**src/rtl/lag_fifo_v.sv**
```systemverilog
// First-word-fall-through flit FIFO with occupancy flags.
// Define LAG_ROUTE_EN to rewrite the output-port field of head flits with an XY route.
module lag_fifo_v #(
    parameter int size         = 4,
    parameter int dw           = 64,
    parameter int head_bit     = 63,
    parameter int router_radix = 5,
    parameter int x_addr_bits  = 2,
    parameter int y_addr_bits  = 2
) (
    input  logic          clk,
    input  logic          rst_n,
    input  logic          push,
    input  logic          pop,
    input  logic [dw-1:0] data_in,
    output logic [dw-1:0] data_out,
    output logic [3:0]    flags
);

    localparam int ptr_w = (size > 1) ? $clog2(size) : 1;
    localparam int cnt_w = $clog2(size + 1);
    localparam int x_lo  = router_radix;
    localparam int y_lo  = router_radix + x_addr_bits + 1;

    localparam logic [ptr_w-1:0] last_ptr  = ptr_w'(size - 1);
    localparam logic [ptr_w-1:0] zero_ptr  = {ptr_w{1'b0}};
    localparam logic [cnt_w-1:0] zero_cnt  = {cnt_w{1'b0}};
    localparam logic [cnt_w-1:0] one_cnt   = cnt_w'(1);
    localparam logic [cnt_w-1:0] full_cnt  = cnt_w'(size);
    localparam logic [cnt_w-1:0] nfull_cnt = cnt_w'(size - 1);

    logic [dw-1:0]    mem_r [size];
    logic [ptr_w-1:0] rd_ptr_r;
    logic [ptr_w-1:0] wr_ptr_r;
    logic [cnt_w-1:0] count_r;
    logic             do_push_s;
    logic             do_pop_s;
    logic [dw-1:0]    head_s;

    function automatic logic [ptr_w-1:0] next_ptr(input logic [ptr_w-1:0] p);
        if (p == last_ptr) begin
            return zero_ptr;
        end else begin
            return p + ptr_w'(1'b1);
        end
    endfunction

    // X has priority over Y; displacement fields are two's complement.
    function automatic logic [dw-1:0] route_flit(input logic [dw-1:0] f);
        logic [x_addr_bits:0] x_v;
        logic [y_addr_bits:0] y_v;
        logic [4:0]           port_v;
        logic [dw-1:0]        r_v;
        x_v    = f[x_lo +: x_addr_bits + 1];
        y_v    = f[y_lo +: y_addr_bits + 1];
        port_v = 5'b10000;
        r_v    = f;
        if (!f[head_bit]) begin
            r_v = f;
        end else if (x_v[x_addr_bits]) begin
            port_v = 5'b01000;
        end else if (x_v != {(x_addr_bits + 1){1'b0}}) begin
            port_v = 5'b00010;
        end else if (y_v[y_addr_bits]) begin
            port_v = 5'b00100;
        end else if (y_v != {(y_addr_bits + 1){1'b0}}) begin
            port_v = 5'b00001;
        end else begin
            port_v = 5'b10000;
        end
        if (f[head_bit]) begin
            r_v[router_radix-1:0] = router_radix'(port_v);
        end else begin
            r_v = f;
        end
        return r_v;
    endfunction

    // Accept decisions: a pop on a full FIFO frees the slot a same-cycle push uses.
    always_comb begin
        do_pop_s  = 1'b0;
        do_push_s = 1'b0;
        if (pop && (count_r != zero_cnt)) begin
            do_pop_s = 1'b1;
        end else begin
            do_pop_s = 1'b0;
        end
        if (push && ((count_r != full_cnt) || do_pop_s)) begin
            do_push_s = 1'b1;
        end else begin
            do_push_s = 1'b0;
        end
    end

    // Pointer and occupancy state with synchronous active-high reset.
    always_ff @(posedge clk) begin
        if (rst_n) begin
            rd_ptr_r <= zero_ptr;
            wr_ptr_r <= zero_ptr;
            count_r  <= zero_cnt;
        end else begin
            if (do_push_s) begin
                wr_ptr_r <= next_ptr(wr_ptr_r);
            end
            if (do_pop_s) begin
                rd_ptr_r <= next_ptr(rd_ptr_r);
            end
            case ({do_push_s, do_pop_s})
                2'b10:   count_r <= count_r + one_cnt;
                2'b01:   count_r <= count_r - one_cnt;
                default: count_r <= count_r;
            endcase
        end
    end

    // Flit storage; never cleared, a push during reset is discarded.
    always_ff @(posedge clk) begin
        if (do_push_s && !rst_n) begin
            mem_r[wr_ptr_r] <= data_in;
        end
    end

    // Fall-through read port and status flags.
    always_comb begin
        head_s = mem_r[rd_ptr_r];
        if (count_r == zero_cnt) begin
            data_out = {dw{1'b0}};
        end else begin
`ifdef LAG_ROUTE_EN
            data_out = route_flit(head_s);
`else
            data_out = head_s;
`endif
        end
        flags = {count_r == nfull_cnt, count_r == full_cnt,
                 count_r == one_cnt, count_r == zero_cnt};
    end

endmodule

```
**config.mk**
```make
export PLATFORM = asap7
export DESIGN_NAME = lag_fifo_v
export DESIGN_NICKNAME = d
export VERILOG_FILES = /design/src/rtl/lag_fifo_v.sv
export SDC_FILE = /design/constraint.sdc
export NUM_CORES = 1
export LEC_CHECK = 0
export ABC_AREA = 0
export ABC_CLOCK_PERIOD_IN_PS = 473
export BUFFER_PORTS_ARGS = -buffer_cell BUFx2_ASAP7_75t_R
export CAP_MARGIN = 20
export CORE_MARGIN = 1.2
export CORE_UTILIZATION = 45
export CORNER = WC
export DETAILED_ROUTE_END_ITERATION = 8
export MAX_ROUTING_LAYER = M5
export PLACE_DENSITY_LB_ADDON = 0.3
export REMOVE_ABC_BUFFERS = 1
export SLEW_MARGIN = 10
export SYNTH_ARGS = -nofsm -noshare
export SYNTH_HDL_FRONTEND = slang
export SYNTH_SLANG_ARGS = --single-unit
export TNS_END_PERCENT = 1
```
**constraint.sdc**
```tcl
# times in ps, capacitances in fF
create_clock -name clk -period 473 [get_ports clk]
set_input_delay 47.3 -clock clk [delete_from_list [all_inputs] [get_ports clk]]
set_output_delay 47.3 -clock clk [all_outputs]
set_load 5 [all_outputs]
```
### After elaboration in Yosys (flattened, before gate mapping)

Memories as Yosys holds them, arrays and structs flattened. A register that Yosys moved wholly into a read port is not among the register bits.
Index checks and enable logic that the tools add are counted.

| word-level totals | value |
|---|---|
| memory bits (writable) | 256 |
| flip-flop bits (word level) | 7 |
| memories kept | 1 |

| cells by class | value |
|---|---|
| muxes and demuxes | 10 |
| reductions and logical operators | 8 |
| equal/unequal tests | 8 |
| $add $sub $neg | 4 |

Memories:

| memory | depth | bits a word | rd ports | clocked after Yosys merged registers in | write ports | line | source |
|---|---|---|---|---|---|---|---|
| mem_r | 4 | 64 | 1 | 1 | 1 | 32 | `logic [dw-1:0] mem_r [size];` |

Operators by type and width:

| operator | number |
|---|---|
| 64-bit two-way mux | 1 |
| 2-bit two-way mux | 4 |
| 2-bit equality test (second input constant) | 3 |
| 3-bit case mux with 2 select lines | 1 |
| 2-bit by 1-bit adder with 2-bit output (second input constant) | 2 |
| 1-bit two-way mux | 4 |
| 3-bit by 1-bit adder with 3-bit output (second input constant) | 1 |
| 3-bit by 1-bit equality test with 1-bit output (second input constant) | 1 |
| 3-bit by 2-bit equality test with 1-bit output (second input constant) | 1 |
| 3-bit equality test (second input constant) | 1 |
| 1-bit logical AND | 3 |
| 3-bit zero test | 1 |
| 3-bit inequality test (second input constant) | 1 |
| 3-bit nonzero test | 1 |
| 3-bit by 1-bit subtractor with 3-bit output (second input constant) | 1 |
| 2-bit by 1-bit equality test with 1-bit output (second input constant) | 1 |
| 2-bit nonzero test | 1 |
| 1-bit zero test | 1 |
| 1-bit logical OR | 1 |

### Logic depth before layout (Yosys ltp)

Gate-level depths: netlist (run 1).

| logic depth | value |
|---|---|
| word-level depth | 9 |
| depth in mapped cells | 8 |

### Least setup slack after synthesis (run 1)

OpenSTA, ideal clock, no wires.

| path | value |
|---|---|
| path type | register to output |
| start point | register (tool-made name) |
| end point | output port data_out[0] |
| data arrival time | 328.8 ps |
| path slack | 96.9 ps |
| cell stages (with the launch flop) | 7 |
| path through | DFFHQNx1 > BUFx2 > BUFx2 > BUFx2 > NAND2x1 > OA211x2 > OA21x2 |

RTL lines:

| what | line | source |
|---|---|---|
| to (decl) | 16 | `output logic [dw-1:0] data_out,` |

==> results of run 1 <==
## power groups by stage
stage | Combinational [mW] | Sequential [mW] | Clock (mW)
floorplan | 0.430 | 0.916 | 0
global placement | 0.482 | 0.920 | 0
detailed placement | 0.488 | 0.922 | 0
CTS | 0.575 | 0.905 | 0.426
global route | 0.612 | 0.915 | 0.445
finish | 0.580 | 0.904 | 0.422
## layout by cell type, fill, tap and decap left out, drive strengths merged, types with 7 or more instances in the layout
cell | synthesis | final
INV | 139 | 139
AO21 | 257 | 257
NAND2 | 129 | 129
AOI21 | 192 | 192
AND2 | 7 | 7
BUF | 130 | 523
DFFHQN | 265 | 265
OA21 | 65 | 65
OA211 | 134 | 134
NOR2 | 67 | 67
## path summary, 6_finish.rpt
path	endpoint	depth (start not counted)	slack, ps	from
worst max-delay path	data_out[0]	7	-72	flop
worst min-delay path	count_r[1]$_SDFFE_PP0P_	4	9	push
worst max register to register	mem_r[3][16]$_DFFE_PP_	6	10	count_r[0]$_SDFFE_PP0P_
worst min register to register	flop	2	96	rd_ptr_r[0]$_SDFFE_PP0P_
## per-layer routing
metal	wire [um]	vias up	global-route usage, %
M1	-	5527	-
M2	1630	7562	22.4
M3	2060	631	20.1
M4	357	117	2.72
M5	105	0	1.87
M6	0	0	-
M7	0	-	-
## repair_timing
action	in CTS	in global routing
cloned	10	7
pin swaps	27	31
endpoints found under the hold margin	263	0
setup buffers	10	1
resized for setup	246	37
endpoints found under the setup margin	65	66
hold buffers	260	0
## state kept, by name, summed over array words and instances (netlist names), named ones only
| name | count |
|---|---|
| rd_ptr_r | 2 |
| count_r | 3 |
| mem_r | 256 |
| wr_ptr_r | 2 |
## worst reg2reg max path, stage by stage (launching register included)
cell,delay (ps)
DFFHQNx1,92
NAND2x2,43
OA211x2,65
BUFx6f,70
AOI21x1,116
AO21x1,42
BUFx2,29
## area by class of cell
cell class                 count  area [um2]  share of cell area (%)
clock buffer                  56        7.93                    3.46
inverter                     139        6.14                    2.68
multi-input combinational    874        87.9                    38.3
sequential                   265        77.3                    33.7
tap                          148        4.32                    1.88
timing repair buffer         467        45.8                    20.0
## cell families after synthesis
kind of cell | share of synthesized area, %
compound gates | 36.8
xor+xnor | 0.262
buf+inv | 10.0
flops | 42.1
simple gates | 10.8
## stage by stage
stage | instance area, um2 | worst slack [ps] | hold WS, ps
after detailed placement | 191 | 47.0 | 93.2
after global routing | 229 | -92.9 | 0.630
after CTS | 227 | -79.5 | 1.45
after global placement | 191 | 48.5 | 92.6
final | 229 | -71.7 | 9.19
after floorplan | 171 | -1207 | 60.0
==> reports/metrics.cfg, run 1 <==
[power]
p_per_area_nw_per_um2 = 8310
p_seq_share_pct = 47.4
p_clk_share_pct = 22.1
ir_worst_vdd_mv = 2.67
comb_power_share_pct = 30.4
p_sw_mw = 0.534
p_int_mw = 1.37
power_mw = 1.91
switching_share_pct = 28.0
leakagePower_nw = 3050

[worst_setup_path]
cp_max_fo = 21
cp_top_family = buffers and inverters
end_kind = output port
critical_path_buf_inv_count = 4
worstPathCellList = BUFx2 > BUFx6f > BUFx16f > NAND2x1 > OA211x2 > OA21x2 > BUFx6f
worst-setup-path-type = flop to output port
cp.arrival_ps = 497
crit_required_ps = 426
critPathMostFrequentCell = BUFx6f
cpPeakStageDelay_ps = 116
worstSetupStartpointType = flop
crit_slowest_cell = DFFHQNx3

[synth]
synth-seq-cells = 265
synth_most_common_cell = DFFHQNx1
yosysTopAreaCellShare_pct = 42.1
avgSynthCellArea_um2 = 0.130
seq_area_frac_synth_pct = 42.1
synthArstFlopShare_pct = 0
synth_top_area_cell = DFFHQNx1
ys_warn_count = 1
synth_common_cells = DFFHQNx1, AO21x1, AOI21x1
syn-cell-area_um2 = 183
ys_types = 29
syn_inst = 1408
synthTopCellsByArea = DFFHQNx1, AOI21x1, AO21x1
synth-main-ff-cell = DFFHQNx1

[clocking]
cts.path.max_buffers = 3
clock-sinks = 265
numCtsBuffers = 35
tritoncts = built
path_clk_slew_ps = 22
clock_latency_ps = 139
root_buffer = BUFx4
htreeDepth = 2

[global_routing]
grt_pass1_vias = 13000
grt_first_pass_wirelength_mm = 6.48
grt_max_degree = 67
grt_use_total_pct = 12.6
gr-total-overflow = 0

[layout]
final_util_pct = 57.0
area_delta_synth_final_pct = 25.0
nets = 1850
diodes = 0
final_cells = 1949
drive_gt1_share_pct = 41.9
nFillCells = 2078

[timing]
finalSetupViolCount = 64
finalHoldViolations = 0
grt_setup_unrepaired = yes
setup_tns_ps = -4129
finalMaxSlewViolations = 0
timing.fmax_ghz = 1.84
maxSlewHeadroom_pct = 12.5
worst_pin_slew_ps = 280
fin_ws_ps = -71.7
skew_ps = 8.40
fin_crit_ps = 545
period_share_pct = 115

[floorplan]
die_w_um = 22.6
start_util_pct = 45.6
dieArea_um2 = 510
rows = 74
core-area_um2 = 402
die_y_um = 22.6
io_pins = 136

[drt]
drt_iter0_drc = 304
route.detailed.drc = 0
routed_wl_mm = 4.15
vias = 13800
ant_nets = 0
vias_per_cell = 7.10
wl_per_cell_um = 2.13
dr.pass1.iters = 4

[placed_design]
port_buffers = 135
dp_cells = 1605
place_hpwl_mm = 2.39
place.gp.congestion = 0.564

[outcome]
violations = negative setup slack
status = finished, violations left

[hold_path]
hold_class = primary input to flop

[run]
cap_violations = 0

No activity file was read; power rests on OpenSTA's default activity.
==> run 2, diff against run 1 <==
--- a/config.mk
+++ b/config.mk
@@ -16,6 +16,7 @@
 export MAX_ROUTING_LAYER = M5
 export PLACE_DENSITY_LB_ADDON = 0.3
 export REMOVE_ABC_BUFFERS = 1
+export SETUP_SLACK_MARGIN = 20.0
 export SLEW_MARGIN = 10
 export SYNTH_ARGS = -nofsm -noshare
 export SYNTH_HDL_FRONTEND = slang
==> run 2 against run 1 <==
Compared with the run above: the flow still finishes with violations (negative setup slack); non-clock buffer count unchanged; die area unchanged; combinational power about the same; wire length about the same; first-iteration DRC count down 6.3%; power about the same; clock skew up 0.11 ps; worst hold slack better by 0.86 ps; sequential power about the same; flip-flop and latch count unchanged; critical endpoint is now data_out[48]; largest cell class unchanged; highest routed layer unchanged.
==> reports/metrics.cfg, run 2 (synthesis results as in run 1) <==
[outcome]
status = finished, violations left
violations = negative setup slack

[worst_setup_path]
cp.arrival_ps = 497  ; about the same
crit_required_ps = 426  ; about the same
cp_max_fo = 7  ; -67%
cpPeakStageDelay_ps = 116  ; about the same
crit_cells = 7  ; unchanged
crit_slowest_cell = DFFHQNx3
cp_top_family = buffers and inverters
worst-setup-path-type = flop to output port
critPathMostFrequentCell = BUFx6f
end_kind = output port
ff2ff_path_depth = 6  ; unchanged
worstPathCellList = BUFx12f > BUFx6f > BUFx3 > NAND2x1 > OA211x2 > OA21x2 > BUFx6f
worstSetupStartpointType = flop
r2r-start = count_r[1]$_SDFFE_PP0P_
critical_path_buf_inv_count = 4  ; unchanged

[layout]
diodes = 0  ; unchanged
final_common_cell = BUFx2
layout_common_cells = BUFx2, DFFHQNx1, AO21x1
top_regs = mem_r (256), count_r (3)
nets = 1850  ; unchanged
drive_gt1_share_pct = 41.9  ; +0.056 points
largest_reg_flops = 256  ; unchanged
largest-register = mem_r
area_delta_synth_final_pct = 25.1  ; about the same

[drt]
wl_per_cell_um = 2.13  ; about the same
m4_length_um = 358  ; +0.28%
dr.pass1.iters = 4  ; unchanged
ant_nets = 0  ; unchanged
vias_per_cell = 7.12  ; +0.35%
route.detailed.drc = 0  ; unchanged
wl_m3_mm = 2.07  ; +0.19%
drt_iter0_drc = 285  ; -6.3%
drt-m2-wl_mm = 1.62  ; -0.37%
vias = 13900  ; +0.35%
routed_wl_mm = 4.15  ; about the same

[clocking]
cts.path.max_buffers = 3  ; unchanged
numCtsBuffers = 35  ; unchanged
htreeDepth = 2  ; unchanged
clock-sinks = 265  ; unchanged
path_clk_slew_ps = 22  ; about the same
root_buffer = BUFx4
tritoncts = built
clock_latency_ps = 139  ; about the same

[placed_design]
place_ws_ps = 47.0  ; unchanged
port_buffers = 135  ; unchanged
place.gp.congestion = 0.564  ; unchanged
place_hpwl_mm = 2.39  ; unchanged

[global_routing]
grt_use_total_pct = 12.6  ; unchanged
grt_pass1_vias = 13000  ; +0.069%
grt_first_pass_wirelength_mm = 6.49  ; about the same
gr-total-overflow = 0  ; unchanged
grt_max_degree = 67  ; unchanged

[timing]
timing.fmax_ghz = 1.84  ; about the same
maxSlewHeadroom_pct = 11.1  ; -1.4 points
finalHoldViolations = 0  ; unchanged
setup_tns_ps = -4097  ; +32.4 ps
finalSetupViolCount = 64  ; unchanged
fin_ws_ps = -71.7  ; -0.0480 ps
fin_crit_ps = 545  ; +0.0480 ps
grt_setup_unrepaired = yes
finalMaxSlewViolations = 0  ; unchanged
worst_pin_slew_ps = 284  ; +4.34 ps
period_share_pct = 115  ; about the same
skew_ps = 8.52  ; +0.114 ps

[floorplan]
core-area_um2 = 402  ; unchanged
dieArea_um2 = 510  ; unchanged
die_w_um = 22.6  ; unchanged
die_y_um = 22.6  ; unchanged
rows = 74  ; unchanged
start_util_pct = 45.6  ; unchanged
io_pins = 136  ; unchanged

[power]
leakagePower_nw = 3050  ; +0.23%
p_seq_share_pct = 47.4  ; about the same
p_int_mw = 1.37  ; about the same
p_sw_mw = 0.534  ; about the same
ir_worst_vdd_mv = 2.67  ; about the same
p_per_area_nw_per_um2 = 8300  ; about the same
switching_share_pct = 28.0  ; about the same
comb_power_share_pct = 30.4  ; about the same
p_clk_share_pct = 22.1  ; about the same

[hold_path]
hold_class = primary input to flop
holdPathStages = 4  ; unchanged
min-delay-start = push

[run]
cap_violations = 0  ; unchanged

run 2: power by group through the flow:
stage	combinational (mW)	clock (mW)	sequential, mW
floorplan	0.430	0	0.916
global placement	0.482	0	0.920
detailed placement	0.488	0	0.922
CTS	0.575	0.426	0.905
global route	0.612	0.445	0.915
finish	0.580	0.422	0.904
run 2: routing by layer:
layer	vias to the layer above	global-route usage, %	share of wire, %
M5	0	1.87	2.6
M3	650	20.1	50
M6	0	-	0
M7	-	-	0
M2	7588	22.4	39
M4	120	2.72	8.6
M1	5527	-	-
run 2: worst min-delay path, stage by stage:
cell and delay (ps):
BUFx2 43, OR4x1 39, NAND3x1 15, AND4x1 23
run 2: worst paths after layout:
| path | end | slack, ps |
|---|---|---|
| setup / recovery | data_out[48] | -72 |
| setup reg to reg | mem_r[3][16]$_DFFE_PP_ | 17 |
| hold reg to reg | flop | 96 |
| hold / removal | count_r[1]$_SDFFE_PP0P_ | 10 |
run 2: final cells by class:
| cell class | instances | area [um2] |
|---|---|---|
| fill | 2077 | 173 |
| tap | 148 | 4.32 |
| sequential | 265 | 77.3 |
| inverter | 139 | 6.15 |
| clock buffer | 56 | 7.93 |
| multi-input combinational | 874 | 87.9 |
| timing repair buffer | 467 | 45.9 |
run 2: what timing repair did:
item                       CTS  global route
gates cloned                10             7
setup buffers               10             1
setup endpoints to repair   66            74
pin swaps                   27            33
hold endpoints to repair   263             0
hold buffers               260             0
resized for setup          248            43
run 2: through the flow:
stage | instances | cell area [um2] | utilization (%) | power (mW) | hold WS, ps
3_5_place_dp | 1605 | 191 | 47.3 | 1.41 | 93.2
3_3_place_gp | 1605 | 191 | 47.3 | 1.40 | 92.6
4_1_cts | 1941 | 227 | 56.5 | 1.91 | 1.43
5_1_grt | 1949 | 230 | 57.0 | 1.97 | 0.351
6_report | 1949 | 230 | 57.0 | 1.91 | 10.0
2_1_floorplan | 1278 | 171 | - | 1.35 | 60.0
==> run 3, diff against run 2 <==
--- a/config.mk
+++ b/config.mk
@@ -6,7 +6,7 @@
 export NUM_CORES = 1
 export LEC_CHECK = 0
 export ABC_AREA = 0
-export ABC_CLOCK_PERIOD_IN_PS = 473
+export ABC_CLOCK_PERIOD_IN_PS = 670
 export BUFFER_PORTS_ARGS = -buffer_cell BUFx2_ASAP7_75t_R
 export CAP_MARGIN = 20
 export CORE_MARGIN = 1.2
==> constraint.sdc (replaced) <==
# times in ps, capacitances in fF
create_clock -name clk -period 670 [get_ports clk]
set_input_delay 67 -clock clk [delete_from_list [all_inputs] [get_ports clk]]
set_output_delay 67 -clock clk [all_outputs]
set_load 5 [all_outputs]
==> run 3 against run 2 <==
Compared with the run above: utilization shrank 5.5 points; critical path type unchanged; clock skew shrank 0.67 ps; flip-flop and latch count is the same; the flow now finishes without violations; worst setup slack gained 110 ps; global-route usage shrank 0.74 points; power shrank 31%; critical path depth shrank 2.
==> reports/metrics.cfg, run 3 (synthesis results as in run 1) <==
[timing]
skew_ps = 7.84  ; -0.675 ps
finalSetupViolCount = 0  ; -100%
fin_crit_ps = 627
finalMaxSlewViolations = 0  ; unchanged
grt_setup_unrepaired = yes
maxSlewHeadroom_pct = 17.6  ; +6.5 points
timing.fmax_ghz = 1.59
period_share_pct = 93.6
worst_pin_slew_ps = 264  ; -20.9 ps
setup_tns_ps = 0  ; +4097 ps
finalHoldViolations = 0  ; unchanged

[drt]
routed_wl_mm = 3.89  ; -6.4%
wl_per_cell_um = 2.18  ; +2.4%
vias = 12800  ; -7.6%
route.detailed.drc = 0  ; unchanged
dr.pass1.iters = 4  ; unchanged
vias_per_cell = 7.20  ; +1.1%
ant_nets = 0  ; unchanged
drt_iter0_drc = 303  ; +6.3%

[clocking]
clock_latency_ps = 138  ; about the same
path_clk_slew_ps = 22  ; about the same
htreeDepth = 2  ; unchanged
tritoncts = built
root_buffer = BUFx4
numCtsBuffers = 35  ; unchanged
cts.path.max_buffers = 3  ; unchanged
clock-sinks = 265  ; unchanged

[layout]
diodes = 0  ; unchanged
largest_reg_flops = 256  ; unchanged
layout_common_cells = BUFx2, DFFHQNx1, AO21x1
largest-register = mem_r
top_regs = mem_r (256), count_r (3)
nFillCells = 2121  ; +2.1%
final_util_pct = 51.5  ; -5.5 points
stdcell_area_um2 = 207  ; -9.6%
area_delta_synth_final_pct = 13.0
nets = 1679  ; -9.2%
drive_gt1_share_pct = 35.9  ; -6.1 points
final_common_cell = BUFx2

[power]
leakagePower_nw = 2410  ; -21%
p_int_mw = 0.944  ; -31%
p_clk_share_pct = 24.4  ; +2.3 points
comb_power_share_pct = 26.9  ; -3.5 points
switching_share_pct = 28.0  ; about the same
p_seq_share_pct = 48.6  ; +1.2 points
ir_worst_vdd_mv = 1.91  ; -28%
p_sw_mw = 0.368  ; -31%
p_per_area_nw_per_um2 = 6330  ; -24%

[worst_setup_path]
endpoint = data_out[56]
ff2ff_path_depth = 5  ; -1
r2r-end = mem_r[2][43]$_DFFE_PP_
r2r_slack_ps = 179  ; +162 ps
crit_required_ps = 603  ; +177 ps
end_kind = output port
worst-setup-path-type = flop to output port
r2r-start = count_r[2]$_SDFFE_PP0P_
cp_max_fo = 26  ; +19
worstSetupStartpointType = flop
cp.arrival_ps = 560  ; +63 ps

[floorplan]
rows = 74  ; unchanged
die_w_um = 22.6  ; unchanged
dieArea_um2 = 510  ; unchanged
io_pins = 136  ; unchanged
die_y_um = 22.6  ; unchanged
core-area_um2 = 402  ; unchanged
start_util_pct = 45.6  ; unchanged

[placed_design]
port_buffers = 135  ; unchanged
place.gp.congestion = 0.579  ; +2.6%
placement.cell_area_um2 = 189  ; -0.88%
place_hpwl_mm = 2.30  ; -4.1%

[global_routing]
grt_use_total_pct = 11.9  ; -0.74 points
gr-total-overflow = 0  ; unchanged
grt_first_pass_wirelength_mm = 6.12  ; -5.7%
grt_max_degree = 66  ; -1.5%
grt_pass1_vias = 11900  ; -8.4%

[hold_path]
hold_class = primary input to flop

[outcome]
status = finished, final reports clean

[run]
cap_violations = 0  ; unchanged

run 3: cell types whose count changed in the layout (fill, tap and decap cells not counted):
cell,delta
INVx2,-2
DFFHQNx2,+1
DFFHQNx1,-1
BUFx6f,-69
BUFx3,-8
BUFx4f,+4
BUFx2,-72
INVx1,+2
BUFx12f,-25
BUFx8,-2
NAND2x2,-1
BUFx5,+6
NAND2x1,+1
BUFx16f,-1
run 3: final cells by class:
cell class	count	area [um2]	area share [%]
multi-input combinational	874	87.9	42.4
sequential	265	77.3	37.3
timing repair buffer	296	22.9	11.1
clock buffer	60	8.84	4.26
inverter	139	6.12	2.95
tap	148	4.32	2.08
run 3: worst min-delay path by stage:
stage	startpoint	end	slack, ps	depth (start not counted)
2_1_floorplan	data_in[0]	mem_r[3][0]$_DFFE_PP_	80	1
3_3_place_gp	rd_ptr_r[0]$_SDFFE_PP0P_	rd_ptr_r[0]$_SDFFE_PP0P_	98	2
3_5_place_dp	rd_ptr_r[0]$_SDFFE_PP0P_	rd_ptr_r[0]$_SDFFE_PP0P_	100	2
4_1_cts	pop	count_r[0]$_SDFFE_PP0P_	4	4
5_1_grt	pop	count_r[0]$_SDFFE_PP0P_	2	4
6_report	pop	count_r[0]$_SDFFE_PP0P_	13	4
run 3: per-stage QoR:
stage / hold slack (ps) / cells / setup slack, ps / power (mW)
final: 13.2 / 1782 / 43.0 / 1.31
after global routing: 2.32 / 1782 / 17.1 / 1.36
after CTS: 3.85 / 1781 / 0.819 / 1.32
after detailed placement: 99.8 / 1591 / 149 / 0.995
after global placement: 98.3 / 1591 / 155 / 0.991
after floorplan: 79.7 / 1278 / -1029 / 0.951
run 3: what timing repair did:
action | CTS | global route
endpoints found under the hold margin | 262 | 0
setup buffers | 0 | 1
hold buffers | 130 | 0
setup endpoints to repair | 56 | 62
gates resized for setup | 1 | 2
run 3: power by group through the flow:
stage	combinational, mW	sequential [mW]	clock, mW
2_1_floorplan	0.304	0.647	0
5_1_grt	0.375	0.646	0.338
3_5_place_dp	0.344	0.651	0
4_1_cts	0.355	0.639	0.324
3_3_place_gp	0.340	0.650	0
6_report	0.354	0.639	0.321
run 3: critical path, cell delays in order (launching register included):
cell and delay, ps:
DFFHQNx3 162, BUFx5 94, NAND2x1 20, OA211x2 55
OA21x2 38, BUFx2 41
run 3: per-layer routing:
| metal | wire (um) | global-route usage, % | share of wire (%) |
|---|---|---|---|
| M7 | 0 | - | 0 |
| M6 | 0 | - | 0 |
| M5 | 123 | 2.31 | 3.2 |
| M4 | 310 | 2.12 | 8.0 |
| M3 | 1820 | 17.8 | 47 |
| M2 | 1630 | 22.4 | 42 |
